**config.mk**
```make
export PLATFORM = asap7
export DESIGN_NAME = vector_wb_controller_flat
export DESIGN_NICKNAME = d
export VERILOG_FILES = /design/src/rtl/vector_wb_pkg.sv /design/src/rtl/vector_wb_controller_if.sv /design/src/rtl/vector_load_seq.sv /design/src/rtl/vector_wb_controller.sv /design/src/flat_wrapper.sv
export SDC_FILE = /design/constraint.sdc
export NUM_CORES = 1
export LEC_CHECK = 0
export CAP_MARGIN = 20
export CORE_MARGIN = 1
export CORE_UTILIZATION = 35
export CORNER = BC
export DETAILED_ROUTE_END_ITERATION = 8
export DONT_BUFFER_PORTS = 1
export PLACE_DENSITY = 0.48
export SYNTH_ARGS = -nofsm -noshare
export SYNTH_HDL_FRONTEND = slang
export SYNTH_SLANG_ARGS = --single-unit
```
**constraint.sdc**
```tcl
# times in ps, capacitances in fF
create_clock -name clk -period 360 [get_ports clk]
set_input_delay 72 -clock clk [delete_from_list [all_inputs] [get_ports clk]]
set_output_delay 72 -clock clk [all_outputs]
set_load 1 [all_outputs]
```
**src/rtl/vector_wb_pkg.sv**
```systemverilog
`default_nettype none
// --------------------------------------------------------------------
// vector_wb_pkg: shared types and widths for the vector write-port block
// Rev 1.0
// --------------------------------------------------------------------
package vector_wb_pkg;

  localparam int NUM_ELEMS  = 4;
  localparam int ELEM_W     = 32;
  localparam int VREG_IDX_W = 2;
  localparam int ELEM_IDX_W = $clog2(NUM_ELEMS);
  localparam int ADDR_W     = 32;
  localparam int TO_CNT_W   = 8;

  typedef enum logic [2:0] {
    IDLE  = 3'd0,
    ISSUE = 3'd1,
    WAIT  = 3'd2,
    WRITE = 3'd3,
    DONE  = 3'd4
  } ld_state_t;

endpackage
`default_nettype wire

```
**src/rtl/vector_wb_controller_if.sv**
```systemverilog
`default_nettype none
// --------------------------------------------------------------------
// vector_wb_controller_if: ALU, loader, memory and bank-side signals
// Rev 1.0
// --------------------------------------------------------------------
interface vector_wb_controller_if;
  import vector_wb_pkg::*;

  logic                  alu_valid;
  logic [VREG_IDX_W-1:0] alu_vd;
  logic [ELEM_W-1:0]     alu_w1;
  logic [ELEM_W-1:0]     alu_w2;
  logic [ELEM_W-1:0]     alu_w3;
  logic [ELEM_W-1:0]     alu_w4;

  logic                  ld_req;
  logic                  ld_ready;
  logic [VREG_IDX_W-1:0] ld_vd;
  logic [ADDR_W-1:0]     ld_base;
  logic                  ld_done;
  logic                  ld_err;

  logic                  mem_rd;
  logic [ADDR_W-1:0]     mem_addr;
  logic                  mem_valid;
  logic [ELEM_W-1:0]     mem_rdata;

  logic                  write_enable;
  logic                  write_imm;
  logic [VREG_IDX_W-1:0] vd;
  logic [ELEM_IDX_W-1:0] vindex;
  logic [ELEM_W-1:0]     imm;
  logic [ELEM_W-1:0]     vw1;
  logic [ELEM_W-1:0]     vw2;
  logic [ELEM_W-1:0]     vw3;
  logic [ELEM_W-1:0]     vw4;

  modport master (
    output alu_valid, alu_vd, alu_w1, alu_w2, alu_w3, alu_w4,
    output ld_req, ld_vd, ld_base, mem_valid, mem_rdata,
    input  ld_ready, ld_done, ld_err, mem_rd, mem_addr,
    input  write_enable, write_imm, vd, vindex, imm, vw1, vw2, vw3, vw4
  );

  modport slave (
    input  alu_valid, alu_vd, alu_w1, alu_w2, alu_w3, alu_w4,
    input  ld_req, ld_vd, ld_base, mem_valid, mem_rdata,
    output ld_ready, ld_done, ld_err, mem_rd, mem_addr,
    output write_enable, write_imm, vd, vindex, imm, vw1, vw2, vw3, vw4
  );

endinterface
`default_nettype wire

```
**src/rtl/vector_load_seq.sv**
```systemverilog
`default_nettype none
// --------------------------------------------------------------------
// vector_load_seq: fetches four words and offers them one element at a time
// Rev 1.0
// --------------------------------------------------------------------
module vector_load_seq
  import vector_wb_pkg::*;
#(
  parameter int STRIDE  = 4,
  parameter int TIMEOUT = 255
) (
  input  logic                  clk,
  input  logic                  rst,
  input  logic                  ld_req,
  output logic                  ld_ready,
  input  logic [VREG_IDX_W-1:0] ld_vd,
  input  logic [ADDR_W-1:0]     ld_base,
  output logic                  mem_rd,
  output logic [ADDR_W-1:0]     mem_addr,
  input  logic                  mem_valid,
  input  logic [ELEM_W-1:0]     mem_rdata,
  output logic                  ld_done,
  output logic                  ld_err,
  output logic                  wr_req,
  output logic [VREG_IDX_W-1:0] wr_vd,
  output logic [ELEM_IDX_W-1:0] wr_idx,
  output logic [ELEM_W-1:0]     wr_data,
  input  logic                  wr_grant
);

  localparam logic [TO_CNT_W-1:0]   c_to_last   = TO_CNT_W'(TIMEOUT - 1);
  localparam logic [ELEM_IDX_W-1:0] c_last_elem = ELEM_IDX_W'(NUM_ELEMS - 1);

  ld_state_t             r_state;
  ld_state_t             w_next;
  logic [VREG_IDX_W-1:0] r_vd;
  logic [ADDR_W-1:0]     r_base;
  logic [ELEM_IDX_W-1:0] r_idx;
  logic [TO_CNT_W-1:0]   r_cnt;
  logic                  r_pending;
  logic [ELEM_W-1:0]     r_data;
  logic [ADDR_W-1:0]     w_addr;
  logic                  w_timeout;

  // Plain modulo-2^32 add: a base near the top of memory wraps to 0.
  assign w_addr    = r_base + ADDR_W'(STRIDE) * ADDR_W'(r_idx);
  assign w_timeout = (r_cnt == c_to_last);

  always_ff @(posedge clk) begin
    if (rst) r_state <= IDLE;
    else     r_state <= w_next;
  end

  always_comb begin
    w_next = r_state;
    case (r_state)
      IDLE:    if (ld_req) w_next = ISSUE;
      ISSUE:   w_next = WAIT;
      WAIT:    if (mem_valid) w_next = WRITE;
               else if (w_timeout) w_next = IDLE;
      WRITE:   if (wr_grant) w_next = (r_idx == c_last_elem) ? DONE : ISSUE;
      DONE:    w_next = IDLE;
      default: w_next = IDLE;
    endcase
  end

  always_comb begin
    ld_ready = 1'b0;
    mem_rd   = 1'b0;
    mem_addr = '0;
    ld_done  = 1'b0;
    ld_err   = 1'b0;
    wr_req   = 1'b0;
    case (r_state)
      IDLE:    ld_ready = 1'b1;
      ISSUE:   begin
        mem_rd   = 1'b1;
        mem_addr = w_addr;
      end
      WAIT:    ld_err = ~mem_valid & w_timeout;
      WRITE:   wr_req = r_pending;
      DONE:    ld_done = 1'b1;
      default: ;
    endcase
  end

  always_ff @(posedge clk) begin
    if (rst) begin
      r_vd      <= '0;
      r_base    <= '0;
      r_idx     <= '0;
      r_cnt     <= '0;
      r_pending <= 1'b0;
      r_data    <= '0;
    end else begin
      case (r_state)
        IDLE: if (ld_req) begin
          r_vd   <= ld_vd;
          r_base <= ld_base;
          r_idx  <= '0;
        end
        ISSUE: r_cnt <= '0;
        WAIT: begin
          if (mem_valid) begin
            r_data    <= mem_rdata;
            r_pending <= 1'b1;
          end else if (w_timeout) begin
            r_pending <= 1'b0;
          end else begin
            r_cnt <= r_cnt + 1'b1;
          end
        end
        WRITE: if (wr_grant) begin
          r_pending <= 1'b0;
          if (r_idx != c_last_elem) r_idx <= r_idx + 1'b1;
        end
        default: ;
      endcase
    end
  end

  assign wr_vd   = r_vd;
  assign wr_idx  = r_idx;
  assign wr_data = r_data;

endmodule
`default_nettype wire

```
**src/rtl/vector_wb_controller.sv**
```systemverilog
`default_nettype none
// --------------------------------------------------------------------
// vector_wb_controller: arbitrates ALU and vector-load writes into the bank
// Rev 1.0
// --------------------------------------------------------------------
module vector_wb_controller
  import vector_wb_pkg::*;
#(
  parameter int STRIDE  = 4,
  parameter int TIMEOUT = 255
) (
  input logic                   clk,
  input logic                   rst,
  vector_wb_controller_if.slave bus
);

  logic                  w_wr_req;
  logic [VREG_IDX_W-1:0] w_wr_vd;
  logic [ELEM_IDX_W-1:0] w_wr_idx;
  logic [ELEM_W-1:0]     w_wr_data;
  logic                  w_grant;
  logic                  w_imm_fire;

  logic                  r_write_enable;
  logic                  r_write_imm;
  logic [VREG_IDX_W-1:0] r_vd;
  logic [ELEM_IDX_W-1:0] r_vindex;
  logic [ELEM_W-1:0]     r_imm;
  logic [ELEM_W-1:0]     r_vw1;
  logic [ELEM_W-1:0]     r_vw2;
  logic [ELEM_W-1:0]     r_vw3;
  logic [ELEM_W-1:0]     r_vw4;

  // The ALU cannot be stalled, so the loader only gets the port on idle ALU cycles.
  assign w_grant    = ~bus.alu_valid;
  assign w_imm_fire = w_wr_req & w_grant;

  vector_load_seq #(
    .STRIDE  (STRIDE),
    .TIMEOUT (TIMEOUT)
  ) u_load_seq (
    .clk       (clk),
    .rst       (rst),
    .ld_req    (bus.ld_req),
    .ld_ready  (bus.ld_ready),
    .ld_vd     (bus.ld_vd),
    .ld_base   (bus.ld_base),
    .mem_rd    (bus.mem_rd),
    .mem_addr  (bus.mem_addr),
    .mem_valid (bus.mem_valid),
    .mem_rdata (bus.mem_rdata),
    .ld_done   (bus.ld_done),
    .ld_err    (bus.ld_err),
    .wr_req    (w_wr_req),
    .wr_vd     (w_wr_vd),
    .wr_idx    (w_wr_idx),
    .wr_data   (w_wr_data),
    .wr_grant  (w_grant)
  );

  always_ff @(posedge clk) begin
    if (rst) begin
      r_write_enable <= 1'b0;
      r_write_imm    <= 1'b0;
      r_vd           <= '0;
      r_vindex       <= '0;
      r_imm          <= '0;
      r_vw1          <= '0;
      r_vw2          <= '0;
      r_vw3          <= '0;
      r_vw4          <= '0;
    end else begin
      r_write_enable <= bus.alu_valid;
      r_write_imm    <= w_imm_fire;
      if (bus.alu_valid)  r_vd <= bus.alu_vd;
      else if (w_imm_fire) r_vd <= w_wr_vd;
      else                 r_vd <= '0;
      r_vindex <= w_imm_fire ? w_wr_idx  : '0;
      r_imm    <= w_imm_fire ? w_wr_data : '0;
      r_vw1    <= bus.alu_valid ? bus.alu_w1 : '0;
      r_vw2    <= bus.alu_valid ? bus.alu_w2 : '0;
      r_vw3    <= bus.alu_valid ? bus.alu_w3 : '0;
      r_vw4    <= bus.alu_valid ? bus.alu_w4 : '0;
    end
  end

  assign bus.write_enable = r_write_enable;
  assign bus.write_imm    = r_write_imm;
  assign bus.vd           = r_vd;
  assign bus.vindex       = r_vindex;
  assign bus.imm          = r_imm;
  assign bus.vw1          = r_vw1;
  assign bus.vw2          = r_vw2;
  assign bus.vw3          = r_vw3;
  assign bus.vw4          = r_vw4;

endmodule
`default_nettype wire

```
**src/flat_wrapper.sv**
```systemverilog
// flat-port wrapper written by rule: the top's interface ports become plain ports
module vector_wb_controller_flat import vector_wb_pkg::*;
#(
  parameter int STRIDE  = 4,
  parameter int TIMEOUT = 255
)
  (clk, rst, bus_alu_valid, bus_alu_vd, bus_alu_w1, bus_alu_w2, bus_alu_w3, bus_alu_w4, bus_ld_req, bus_ld_vd, bus_ld_base, bus_mem_valid, bus_mem_rdata, bus_ld_ready, bus_ld_done, bus_ld_err, bus_mem_rd, bus_mem_addr, bus_write_enable, bus_write_imm, bus_vd, bus_vindex, bus_imm, bus_vw1, bus_vw2, bus_vw3, bus_vw4);
  vector_wb_controller_if bus_i ();
  input logic clk;
  input logic rst;
  input wire logic [$bits(bus_i.alu_valid)-1:0] bus_alu_valid;
  input wire logic [$bits(bus_i.alu_vd)-1:0] bus_alu_vd;
  input wire logic [$bits(bus_i.alu_w1)-1:0] bus_alu_w1;
  input wire logic [$bits(bus_i.alu_w2)-1:0] bus_alu_w2;
  input wire logic [$bits(bus_i.alu_w3)-1:0] bus_alu_w3;
  input wire logic [$bits(bus_i.alu_w4)-1:0] bus_alu_w4;
  input wire logic [$bits(bus_i.ld_req)-1:0] bus_ld_req;
  input wire logic [$bits(bus_i.ld_vd)-1:0] bus_ld_vd;
  input wire logic [$bits(bus_i.ld_base)-1:0] bus_ld_base;
  input wire logic [$bits(bus_i.mem_valid)-1:0] bus_mem_valid;
  input wire logic [$bits(bus_i.mem_rdata)-1:0] bus_mem_rdata;
  output wire logic [$bits(bus_i.ld_ready)-1:0] bus_ld_ready;
  output wire logic [$bits(bus_i.ld_done)-1:0] bus_ld_done;
  output wire logic [$bits(bus_i.ld_err)-1:0] bus_ld_err;
  output wire logic [$bits(bus_i.mem_rd)-1:0] bus_mem_rd;
  output wire logic [$bits(bus_i.mem_addr)-1:0] bus_mem_addr;
  output wire logic [$bits(bus_i.write_enable)-1:0] bus_write_enable;
  output wire logic [$bits(bus_i.write_imm)-1:0] bus_write_imm;
  output wire logic [$bits(bus_i.vd)-1:0] bus_vd;
  output wire logic [$bits(bus_i.vindex)-1:0] bus_vindex;
  output wire logic [$bits(bus_i.imm)-1:0] bus_imm;
  output wire logic [$bits(bus_i.vw1)-1:0] bus_vw1;
  output wire logic [$bits(bus_i.vw2)-1:0] bus_vw2;
  output wire logic [$bits(bus_i.vw3)-1:0] bus_vw3;
  output wire logic [$bits(bus_i.vw4)-1:0] bus_vw4;
  assign bus_i.alu_valid = bus_alu_valid;
  assign bus_i.alu_vd = bus_alu_vd;
  assign bus_i.alu_w1 = bus_alu_w1;
  assign bus_i.alu_w2 = bus_alu_w2;
  assign bus_i.alu_w3 = bus_alu_w3;
  assign bus_i.alu_w4 = bus_alu_w4;
  assign bus_i.ld_req = bus_ld_req;
  assign bus_i.ld_vd = bus_ld_vd;
  assign bus_i.ld_base = bus_ld_base;
  assign bus_i.mem_valid = bus_mem_valid;
  assign bus_i.mem_rdata = bus_mem_rdata;
  assign bus_ld_ready = bus_i.ld_ready;
  assign bus_ld_done = bus_i.ld_done;
  assign bus_ld_err = bus_i.ld_err;
  assign bus_mem_rd = bus_i.mem_rd;
  assign bus_mem_addr = bus_i.mem_addr;
  assign bus_write_enable = bus_i.write_enable;
  assign bus_write_imm = bus_i.write_imm;
  assign bus_vd = bus_i.vd;
  assign bus_vindex = bus_i.vindex;
  assign bus_imm = bus_i.imm;
  assign bus_vw1 = bus_i.vw1;
  assign bus_vw2 = bus_i.vw2;
  assign bus_vw3 = bus_i.vw3;
  assign bus_vw4 = bus_i.vw4;
  vector_wb_controller #(.STRIDE(STRIDE), .TIMEOUT(TIMEOUT)) u_core (.clk(clk), .rst(rst), .bus(bus_i));
endmodule
```
==> qor.txt, run 1 <==
Status -> finished with violations
Failing checks -> setup timing
GRT Total Usage -> 7.960%
# DRC -> 0
Worst Hold Depth -> 2
CP endpoint kind -> output pin
Final period utilization -> 105.0%
Largest net degree at the start of global routing -> 134
First-pass GRT wire length -> 4731 um
Internal -> 2.057 mW
Final Max Slew Viols -> 0
I/O pins -> 403
Via count -> 9334
Sw Ratio -> 26.10%
Sequential share of the synthesized area -> 54.21%
Buf+Inv Stages, Crit Path -> 2
Reg2Reg Depth -> 5
Post-route ant nets -> 0
Worst EP arrival -> 306 ps
Synth cell types -> 31
Layout area overhead -> 22.29%
Max H-tree Level -> 1
Post-route insts no fill -> 1391
Syn_nets -> 1189
Clk sink count -> 246
Final instance area -> 161.8 sq um
Max_cap viols -> 0
Fin Setup TNS -> -230.1 ps
NetSw -> 0.7263 mW
Clock Pin Slew Worst Setup and Hold Paths -> 13 ps
Fin crit period -> 378.0 ps
Pleak -> 97.50 nW
Logic pwr share -> 18.3%
Die Span Y -> 21.44 um
Slew HR -> 20.78%
Crit-path slowest cell -> OR5x2
Synth warn -> 1
Fin util -> 43.54%
CTS max path bufs -> 3
CP Launch Type -> register
Avg WL per Cell -> 2.363 um
Power Total -> 2.783 mW
Clk pwr share -> 36.1%
Die area -> 459.8 sq um
Worst IR drop on VDD -> 3.120 mV
Site row count -> 71
Starting Density -> 35.60%
Placer Congestion -> 0.5423
TritonCTS Buffers -> 29
Post-DP HPWL -> 2234 um
Critical path peak fanout -> 8
Crit path largest cell delay -> 47 ps
WHS -> 6.147 ps
Final setup viols -> 19
Vias in the first global route -> 8635
Core Area -> 371.6 sq um
Worst r2r dst -> u_core.bus.imm[27]$_SDFF_PP0_
Gr ovfl total -> 0
Via/cell ratio -> 6.710
Dpl cells -> 1071
Syn Inst Count -> 987
HP Class -> in2reg
Final hold vios -> 0
Nets -> 1432
Reg power frac -> 45.5%
Drt initial violations -> 188
Clk root buf -> BUFx4
Critical path's top delay family -> simple AND/OR/NAND/NOR gates
Hold EP -> u_core.bus.vw4[5]$_SDFF_PP0_
Hold path startpoint -> bus_alu_w4[5]
Drt total wl -> 3287 um
Max Clk Rate -> 2.646 GHz
Worst-Skew Late Latency -> 76 ps
Final worst slack -> -17.99 ps
Setup Skew -> 5.703 ps
CP Data Required Time -> 288 ps
TritonRoute pass-1 iters -> 3
R2R Setup Slk -> 113 ps
Crit Path Class -> reg2out
RSZ-0062 raised after global routing -> yes
Placed Area -> 132.5 sq um
Port bufs -> 0
N_diodes -> 0
Power density cells -> 17200 nW/um^2
Crit path cell chain -> OR2x2 > FAx1 > INVx1 > OR5x2 > BUFx6f > OR5x1 > XOR2x2 > AND2x4
Reg-to-Reg Start -> u_core.u_load_seq.r_state[2]$_SDFFE_PP0P_
Mapped cell area -> 132.3 sq um
Worst-margin pin slew -> 253.5 ps
Share of layout cells above drive strength 1 -> 36.59%
Die width -> 21.44 um
Synth Register Bits -> 246
Dpl ws -> 16.16 ps
Avg Cell Area, Syn -> 0.1341 sq um
Clock tree from TritonCTS -> done
power groups by stage:
stage / clock (mW) / combinational (mW) / sequential (mW)
5_1_grt: 1.05 / 0.537 / 1.27
3_5_place_dp: 0 / 0.434 / 1.30
4_1_cts: 1.02 / 0.500 / 1.27
3_3_place_gp: 0 / 0.435 / 1.30
2_1_floorplan: 0 / 0.435 / 1.28
6_report: 1.01 / 0.510 / 1.27
synth_stat cells:
cell | number | area [sq um]
AO31x2 | 1 | 0.2333
BUFx2 | 65 | 4.739
OA21x2 | 6 | 0.6124
OR3x1 | 20 | 1.750
NOR3x1 | 1 | 0.1604
INVx1 | 190 | 8.311
AND3x1 | 151 | 13.21
AO21x1 | 11 | 0.9623
AOI211x1 | 2 | 0.3499
XOR2x2 | 9 | 1.443
OA31x2 | 1 | 0.2187
OAI22x1 | 1 | 0.1458
AOI21x1 | 6 | 0.6998
XNOR2x2 | 2 | 0.3208
NAND3x1 | 2 | 0.3208
AND4x1 | 4 | 0.4082
OR5x1 | 9 | 1.050
BUFx3 | 4 | 0.3499
AO32x1 | 2 | 0.2333
OR2x2 | 13 | 1.137
OA211x2 | 69 | 8.048
FAx1 | 1 | 0.2041
AND5x1 | 1 | 0.1166
NAND2x1 | 75 | 6.561
AND2x2 | 15 | 1.312
OR4x1 | 17 | 1.735
NOR2x1 | 49 | 4.287
OAI21x1 | 10 | 1.166
DFFHQNx1 | 246 | 71.73
AO21x2 | 2 | 0.2041
BUFx6f | 2 | 0.2916
area by class of cell:
| cell class | count | area (sq um) |
|---|---|---|
| Timing Repair Buffer | 281 | 21.10 |
| Inverter | 190 | 8.354 |
| Clock buffer | 48 | 8.515 |
| Tap cell | 142 | 4.141 |
| Multi-Input combinational cell | 482 | 47.78 |
| Clock inverter | 2 | 0.1895 |
| Fill cell | 1654 | 209.8 |
| Sequential cell | 246 | 71.73 |
state kept, by name (all words and copies together) (netlist names):
| register | flops |
|---|---|
| u_core.u_load_seq.wr_vd | 2 |
| u_core.bus.vd | 2 |
| u_core.u_load_seq.r_cnt | 8 |
| u_core.bus.imm | 32 |
| u_core.bus.vw2 | 32 |
| u_core.bus.write_enable | 1 |
| u_core.u_load_seq.r_pending | 1 |
| u_core.u_load_seq.wr_idx | 2 |
| u_core.bus.vw1 | 32 |
| u_core.u_load_seq.r_base | 32 |
| u_core.bus.vw4 | 32 |
| u_core.bus.write_imm | 1 |
| u_core.u_load_seq.r_state | 3 |
| u_core.bus.vw3 | 32 |
| u_core.u_load_seq.wr_data | 32 |
| u_core.bus.vindex | 2 |
per-layer routing:
metal / global-route usage [%] / vias to the layer above / routed length (um)
M1: - / 3642 / -
M2: 17.30 / 4739 / 1197
M3: 14.78 / 735 / 1414
M4: 4.238 / 216 / 480
M5: 2.956 / 2 / 196
M6: 0 / 0 / 0
M7: 0 / - / 0
logic make-up (layout without fill, tap and decap cells):
kind of cell    after synthesis  count (layout)  share of synthesized area (%)
fa+ha+maj                     1               1                         0.1543
flops                       246             246                          54.21
xor+xnor                     11              11                          1.333
buf+inv                     261             521                          10.35
compound gates              111             111                          9.730
simple gates                357             359                          24.22
timing repair:
item,CTS,global route
resized for setup,10,5
hold buffers,226,33
endpoints found under the setup margin,22,22
endpoints found under the hold margin,184,33
pin swaps,15,15
gates cloned,1,1
setup buffers,4,5
worst max path at each step:
stage	start	end	slack (ps)	cells past startpoint
global route	u_core.u_load_seq.r_base[2]$_SDFFE_PP0P_	bus_mem_addr[19]	-33	8
CTS	u_core.u_load_seq.r_base[2]$_SDFFE_PP0P_	bus_mem_addr[24]	-25	7
detailed placement	u_core.u_load_seq.r_base[2]$_SDFFE_PP0P_	bus_mem_addr[24]	16	7
global placement	u_core.u_load_seq.r_base[2]$_SDFFE_PP0P_	bus_mem_addr[24]	17	7
floorplan	u_core.u_load_seq.wr_idx[0]$_SDFFE_PP0P_	bus_mem_addr[20]	36	9
finish	u_core.u_load_seq.r_base[2]$_SDFFE_PP0P_	bus_mem_addr[19]	-18	8
cell usage in the layout, fill, tap and decap left out, types with 3 or more instances in the layout:
cell type  synthesis  layout
AND2x2            15       7
AND2x4             0       8
AND3x1           151     151
AND4x1             4       4
AO21x1            11      11
AOI21x1            6       6
BUFx12             0       4
BUFx2             65     266
BUFx24             0       4
BUFx3              4      17
BUFx4              0       3
BUFx4f             0       4
BUFx6f             2       5
BUFx8              0      26
DFFHQNx1         246     246
INVx1            190     188
NAND2x1           75      72
NAND2x2            0       3
NOR2x1            49      49
OA211x2           69      69
OA21x2             6       6
OAI21x1           10      10
OR2x2             13      13
OR3x1             20      19
OR4x1             17      17
OR5x1              9       9
XOR2x2             9       9
No activity file was read; power rests on OpenSTA's default activity.
==> run 2: changes to the inputs <==
- CTS_BUF_LIST: default -> BUFx16f_ASAP7_75t_R
- GPL_ROUTABILITY_DRIVEN: default -> 0
- SKIP_CTS_REPAIR_TIMING: default -> 1
==> run 2 against run 1 <==
The flow still finishes with violations (setup timing). Setup slack better by 11 ps. Register-to-register slack worse by 2 ps. Hold slack better by 6.5 ps. Maximum frequency is 2.9% higher. Clock power is 23% lower. Non-clock buffer count is 259 lower. Sequential power hardly changed. Cell count is 21% lower. Clock skew is 0.24 ps higher. Global-route usage is 0.55 points lower. Critical path type unchanged. Critical endpoint is now bus_mem_addr[24].
==> qor.txt, run 2 (synthesized netlist as in run 1, its figures left out) <==
GRT Total Usage -> 7.412% (was 7.960%)
I/O pins -> 403 (unchanged)
CP Data Required Time -> 288 ps (about the same)
Nets -> 1157 (was 1432)
Worst IR drop on VDD -> 4.338 mV (was 3.120 mV)
Clk root buf -> BUFx16f (was BUFx4)
Clock Pin Slew Worst Setup and Hold Paths -> 15 ps (was 13 ps)
Final hold vios -> 0 (unchanged)
Critical path peak fanout -> 11 (was 8)
Final instance area -> 139.4 sq um (was 161.8 sq um)
Worst EP arrival -> 295 ps (was 306 ps)
CTS max path bufs -> 3 (unchanged)
Area of the multi-input gates -> 47.50 sq um (was 47.78 sq um)
Max_cap viols -> 0 (unchanged)
Max H-tree Level -> 1 (unchanged)
Starting Density -> 35.60% (unchanged)
Post-DP HPWL -> 2234 um (unchanged)
Port bufs -> 0 (unchanged)
TritonRoute pass-1 iters -> 2 (was 3)
Die width -> 21.44 um (unchanged)
First-pass GRT wire length -> 4329 um (was 4731 um)
WHS -> 12.65 ps (was 6.147 ps)
Avg WL per Cell -> 2.762 um (was 2.363 um)
Site row count -> 71 (unchanged)
Via/cell ratio -> 7.207 (was 6.710)
Most common cell after layout, fill and taps aside -> DFFHQNx1 (was BUFx2)
Failing checks -> setup timing (unchanged)
Share of layout cells above drive strength 1 -> 17.27% (was 36.59%)
Drt total wl -> 3046 um (was 3287 um)
CP Launch Type -> register (unchanged)
Reg area -> 71.73 sq um (unchanged)
Pleak -> 82.94 nW (was 97.50 nW)
Power density cells -> 17850 nW/um^2 (was 17200 nW/um^2)
Via count -> 7949 (was 9334)
Fin util -> 37.51% (was 43.54%)
Setup Skew -> 5.939 ps (was 5.703 ps)
Core Area -> 371.6 sq um (unchanged)
Gr ovfl total -> 0 (unchanged)
CP endpoint kind -> output pin (unchanged)
Fillcell total -> 1675 (was 1654)
Worst-margin pin slew -> 257.1 ps (was 253.5 ps)
Slew HR -> 19.65% (was 20.78%)
Die Span Y -> 21.44 um (unchanged)
Crit Path Class -> reg2out (unchanged)
Clk sink count -> 246 (unchanged)
Final Max Slew Viols -> 0 (unchanged)
Post-route ant nets -> 0 (unchanged)
N_diodes -> 0 (unchanged)
# DRC -> 0 (unchanged)
Drt initial violations -> 180 (was 188)
Largest net degree at the start of global routing -> 134 (unchanged)
Final period utilization -> 102.1% (was 105.0%)
Max Clk Rate -> 2.721 GHz (was 2.646 GHz)
Final worst slack -> -7.470 ps (was -17.99 ps)
Die area -> 459.8 sq um (unchanged)
Layout area overhead -> 5.355% (was 22.29%)
Vias in the first global route -> 7275 (was 8635)
Final setup viols -> 14 (was 19)
Clock tree from TritonCTS -> done (unchanged)
HP Class -> in2reg (unchanged)
Status -> finished with violations (unchanged)
Worst-Skew Late Latency -> 56 ps (was 76 ps)
RSZ-0062 raised after global routing -> yes (unchanged)
TritonCTS Buffers -> 14 (was 29)
Placed Area -> 132.5 sq um (unchanged)
Most frequent cells in the layout -> 246 x DFFHQNx1, 190 x INVx1, 151 x AND3x1 (was 266 x BUFx2, 246 x DFFHQNx1, 188 x INVx1)
Dpl ws -> 16.16 ps (unchanged)
Fin crit period -> 367.5 ps (was 378.0 ps)
## run 2: layout make-up
class | count | area share, %
multi-input combinational | 481 | 34.08
inverter | 190 | 5.983
clock buffer | 16 | 3.682
sequential | 246 | 51.46
tap | 142 | 2.970
clock inverter | 6 | 0.2824
timing repair buffer | 22 | 1.548
## run 2: routing by layer
layer | wire length [um] | global-route usage [%] | up-vias
M7 | 0 | 0 | -
M6 | 0 | 0 | 0
M5 | 244 | 3.247 | 4
M4 | 504 | 4.891 | 221
M3 | 1202 | 12.90 | 637
M2 | 1094 | 15.82 | 4010
M1 | - | - | 3077
## run 2: power by group
group          switching (mW)  total [mW]  internal (mW)
Combinational           0.232       0.445          0.213
Clock                   0.366       0.779          0.412
Sequential             0.0920        1.26           1.17
## run 2: final timing paths
path	from	to	slack, ps	cells after the start
worst min register to register	u_core.u_load_seq.wr_data[21]$_SDFFE_PP0P_	u_core.bus.imm[21]$_SDFF_PP0_	36	1
worst max register to register	u_core.u_load_seq.r_state[0]$_SDFFE_PP0P_	u_core.u_load_seq.r_base[4]$_SDFFE_PP0P_	111	5
worst min-delay path	bus_alu_w1[19]	u_core.bus.vw1[19]$_SDFF_PP0_	13	1
worst max-delay path	u_core.u_load_seq.r_base[2]$_SDFFE_PP0P_	bus_mem_addr[24]	-7	7
## run 2: worst max-delay path, stage by stage, from the launching register on
cell and delay, ps:
DFFHQNx1 41, OR2x2 21, FAx1 19, INVx1 17, OR5x2 49, OR3x2 41
OR4x1 30, AO21x2 19
## run 2: metrics by stage
step                instances  setup TNS (ps)  total power, mW
finish                   1103          -58.53            2.488
floorplan                 987               0            1.711
CTS                      1093          -588.9            2.491
global placement         1071               0            1.733
detailed placement       1071               0            1.732
global route             1103          -212.0            2.555
==> run 3: changes to the inputs <==
- RECOVER_POWER: default -> 50
==> run 3 against run 2 <==
The run ends with capacitance limit, slew limit, setup timing unresolved. Total power barely moved. Non-clock buffer count is the same. Flip-flop and latch count unchanged. Design area decreased by 0.10%. Sequential share of layout area increased by 0.054 points. Combinational power about the same. Critical path depth did not move. First-iteration DRC count down 5.0%. Critical path type unchanged. Largest cell class unchanged.
==> qor.txt, run 3 (synthesized netlist as in run 1, its figures left out) <==
Status -> finished with violations (unchanged)
Failing checks -> capacitance limit, slew limit, setup timing (was setup timing)
DRT M2 WL -> 1097 um (was 1094 um)
Clock Pin Slew Worst Setup and Hold Paths -> 15 ps (about the same)
Worst-margin pin slew -> 327.4 ps (was 257.1 ps)
Reg-to-Reg Start -> u_core.u_load_seq.r_state[0]$_SDFFE_PP0P_ (unchanged)
RSZ-0062 raised after global routing -> yes (unchanged)
Share of layout cells above drive strength 1 -> 17.17% (was 17.27%)
Fillcell total -> 1679 (was 1675)
Final setup viols -> 14 (unchanged)
Power density cells -> 17880 nW/um^2 (was 17850 nW/um^2)
GRT Total Usage -> 7.412% (unchanged)
Avg WL per Cell -> 2.763 um (was 2.762 um)
Worst r2r dst -> u_core.u_load_seq.r_base[4]$_SDFFE_PP0P_ (unchanged)
Largest net degree at the start of global routing -> 134 (unchanged)
# DRC -> 0 (unchanged)
Clk root buf -> BUFx16f (unchanged)
Core Area -> 371.6 sq um (unchanged)
Final hold vios -> 0 (unchanged)
Final period utilization -> 102.0% (was 102.1%)
Critical path's top delay family -> simple AND/OR/NAND/NOR gates (unchanged)
Max H-tree Level -> 1 (unchanged)
Drt total wl -> 3048 um (was 3046 um)
Setup Skew -> 5.949 ps (was 5.939 ps)
Layout area overhead -> 5.245% (was 5.355%)
WHS -> 12.65 ps (about the same)
Buf+Inv Stages, Crit Path -> 1 (unchanged)
CP Launch Type -> register (unchanged)
Die width -> 21.44 um (unchanged)
TritonRoute pass-1 iters -> 3 (was 2)
First-pass GRT wire length -> 4329 um (unchanged)
Crit path cell chain -> OR2x2 > FAx1 > INVx1 > OR5x2 > OR3x2 > OR4x1 > AO21x2 (unchanged)
Clk sink count -> 246 (unchanged)
Worst-Skew Late Latency -> 56 ps (about the same)
TritonCTS Buffers -> 14 (unchanged)
Site row count -> 71 (unchanged)
Wire length on M4 -> 497 um (was 504 um)
Pleak -> 82.76 nW (was 82.94 nW)
Vias in the first global route -> 7275 (unchanged)
Die area -> 459.8 sq um (unchanged)
Worst IR drop on VDD -> 4.351 mV (was 4.338 mV)
Max_cap viols -> 1 (was 0)
WL M3 -> 1209 um (was 1202 um)
Fin util -> 37.47% (was 37.51%)
Slew HR -> -2.323% (was 19.65%)
Reg2Reg Depth -> 5 (unchanged)
Crit Path Class -> reg2out (unchanged)
Worst Hold Depth -> 1 (unchanged)
Max Clk Rate -> 2.724 GHz (was 2.721 GHz)
Final worst slack -> -7.077 ps (was -7.470 ps)
CP Data Required Time -> 288 ps (about the same)
Hold EP -> u_core.bus.vw1[19]$_SDFF_PP0_ (unchanged)
Fin crit period -> 367.1 ps (was 367.5 ps)
Worst EP arrival -> 295 ps (about the same)
Starting Density -> 35.60% (unchanged)
CTS max path bufs -> 3 (unchanged)
Crit path largest cell delay -> 49 ps (about the same)
Nets -> 1157 (unchanged)
Hold path startpoint -> bus_alu_w1[19] (unchanged)
Critical path peak fanout -> 11 (unchanged)
N_diodes -> 0 (unchanged)
I/O pins -> 403 (unchanged)
Die Span Y -> 21.44 um (unchanged)
Clock tree from TritonCTS -> done (unchanged)
CP endpoint kind -> output pin (unchanged)
Via/cell ratio -> 7.177 (was 7.207)
Via count -> 7916 (was 7949)
Drt initial violations -> 171 (was 180)
Post-DP HPWL -> 2234 um (unchanged)
Final Max Slew Viols -> 67 (was 0)
Port bufs -> 0 (unchanged)
Crit-path slowest cell -> OR5x2 (unchanged)
R2R Setup Slk -> 114 ps (was 111 ps)
Gr ovfl total -> 0 (unchanged)
HP Class -> in2reg (unchanged)
Post-route ant nets -> 0 (unchanged)
Most frequent cells in the layout -> 246 x DFFHQNx1, 191 x INVx1, 151 x AND3x1 (was 246 x DFFHQNx1, 190 x INVx1, 151 x AND3x1)
Most common cell after layout, fill and taps aside -> DFFHQNx1 (unchanged)
[run 3: cell count changes in the layout (fill, tap and decap cells not counted)]
cell	previous run	this run
BUFx3	18	15
INVx1	190	191
BUFx2	0	4
BUFx6f	4	3
INVx3	2	1
[run 3: how the worst max path moves through the flow]
stage	slack, ps	to	startpoint	depth (start not counted)
after detailed placement	16	bus_mem_addr[24]	u_core.u_load_seq.r_base[2]$_SDFFE_PP0P_	7
final	-7	bus_mem_addr[24]	u_core.u_load_seq.r_base[2]$_SDFFE_PP0P_	7
after global placement	17	bus_mem_addr[24]	u_core.u_load_seq.r_base[2]$_SDFFE_PP0P_	7
after global routing	-17	bus_mem_addr[24]	u_core.u_load_seq.r_base[2]$_SDFFE_PP0P_	7
after CTS	-46	bus_mem_addr[24]	u_core.u_load_seq.r_base[2]$_SDFFE_PP0P_	7
after floorplan	36	bus_mem_addr[20]	u_core.u_load_seq.wr_idx[0]$_SDFFE_PP0P_	9
[run 3: worst reg2reg max path: stages, from the launching register on]
cell      delay [ps]
DFFHQNx1          60
AND3x1            45
NAND2x2           35
BUFx6f            34
NAND2x1           43
OA211x2           22
[run 3: power breakdown]
part	switching, mW	internal, mW	total (mW)
registers	0.0921	1.17	1.26
clock network	0.367	0.412	0.779
logic	0.232	0.214	0.446
[run 3: cell type report]
| type | count | area [sq um] | area share, % |
|---|---|---|---|
| tap | 142 | 4.141 | 2.974 |
| clock buffer | 16 | 5.132 | 3.685 |
| timing repair buffer | 22 | 2.041 | 1.466 |
| clock inverter | 6 | 0.3937 | 0.2827 |
| sequential | 246 | 71.73 | 51.51 |
| multi-input combinational | 481 | 47.50 | 34.11 |
| inverter | 190 | 8.311 | 5.968 |
[run 3: stage by stage]
stage               power (mW)  TNS, ps  std cells  cell area, sq um  setup slack (ps)
finish                   2.490   -53.97       1103             139.3            -7.077
global route             2.556   -212.0       1103             139.3            -17.12
CTS                      2.491   -588.9       1093             138.1            -45.94
detailed placement       1.732        0       1071             132.5             16.16
global placement         1.733        0       1071             132.5             17.27
floorplan                1.711        0        987             132.3             36.24
[run 3: metal layers]
metal | GRT usage (%) | share of wire [%] | vias up
M1 | - | - | 3077
M6 | 0 | 0 | 0
M3 | 12.90 | 40 | 606
M4 | 4.891 | 16 | 219
M7 | 0 | 0 | -
M2 | 15.82 | 36 | 4010
M5 | 3.247 | 8.0 | 4
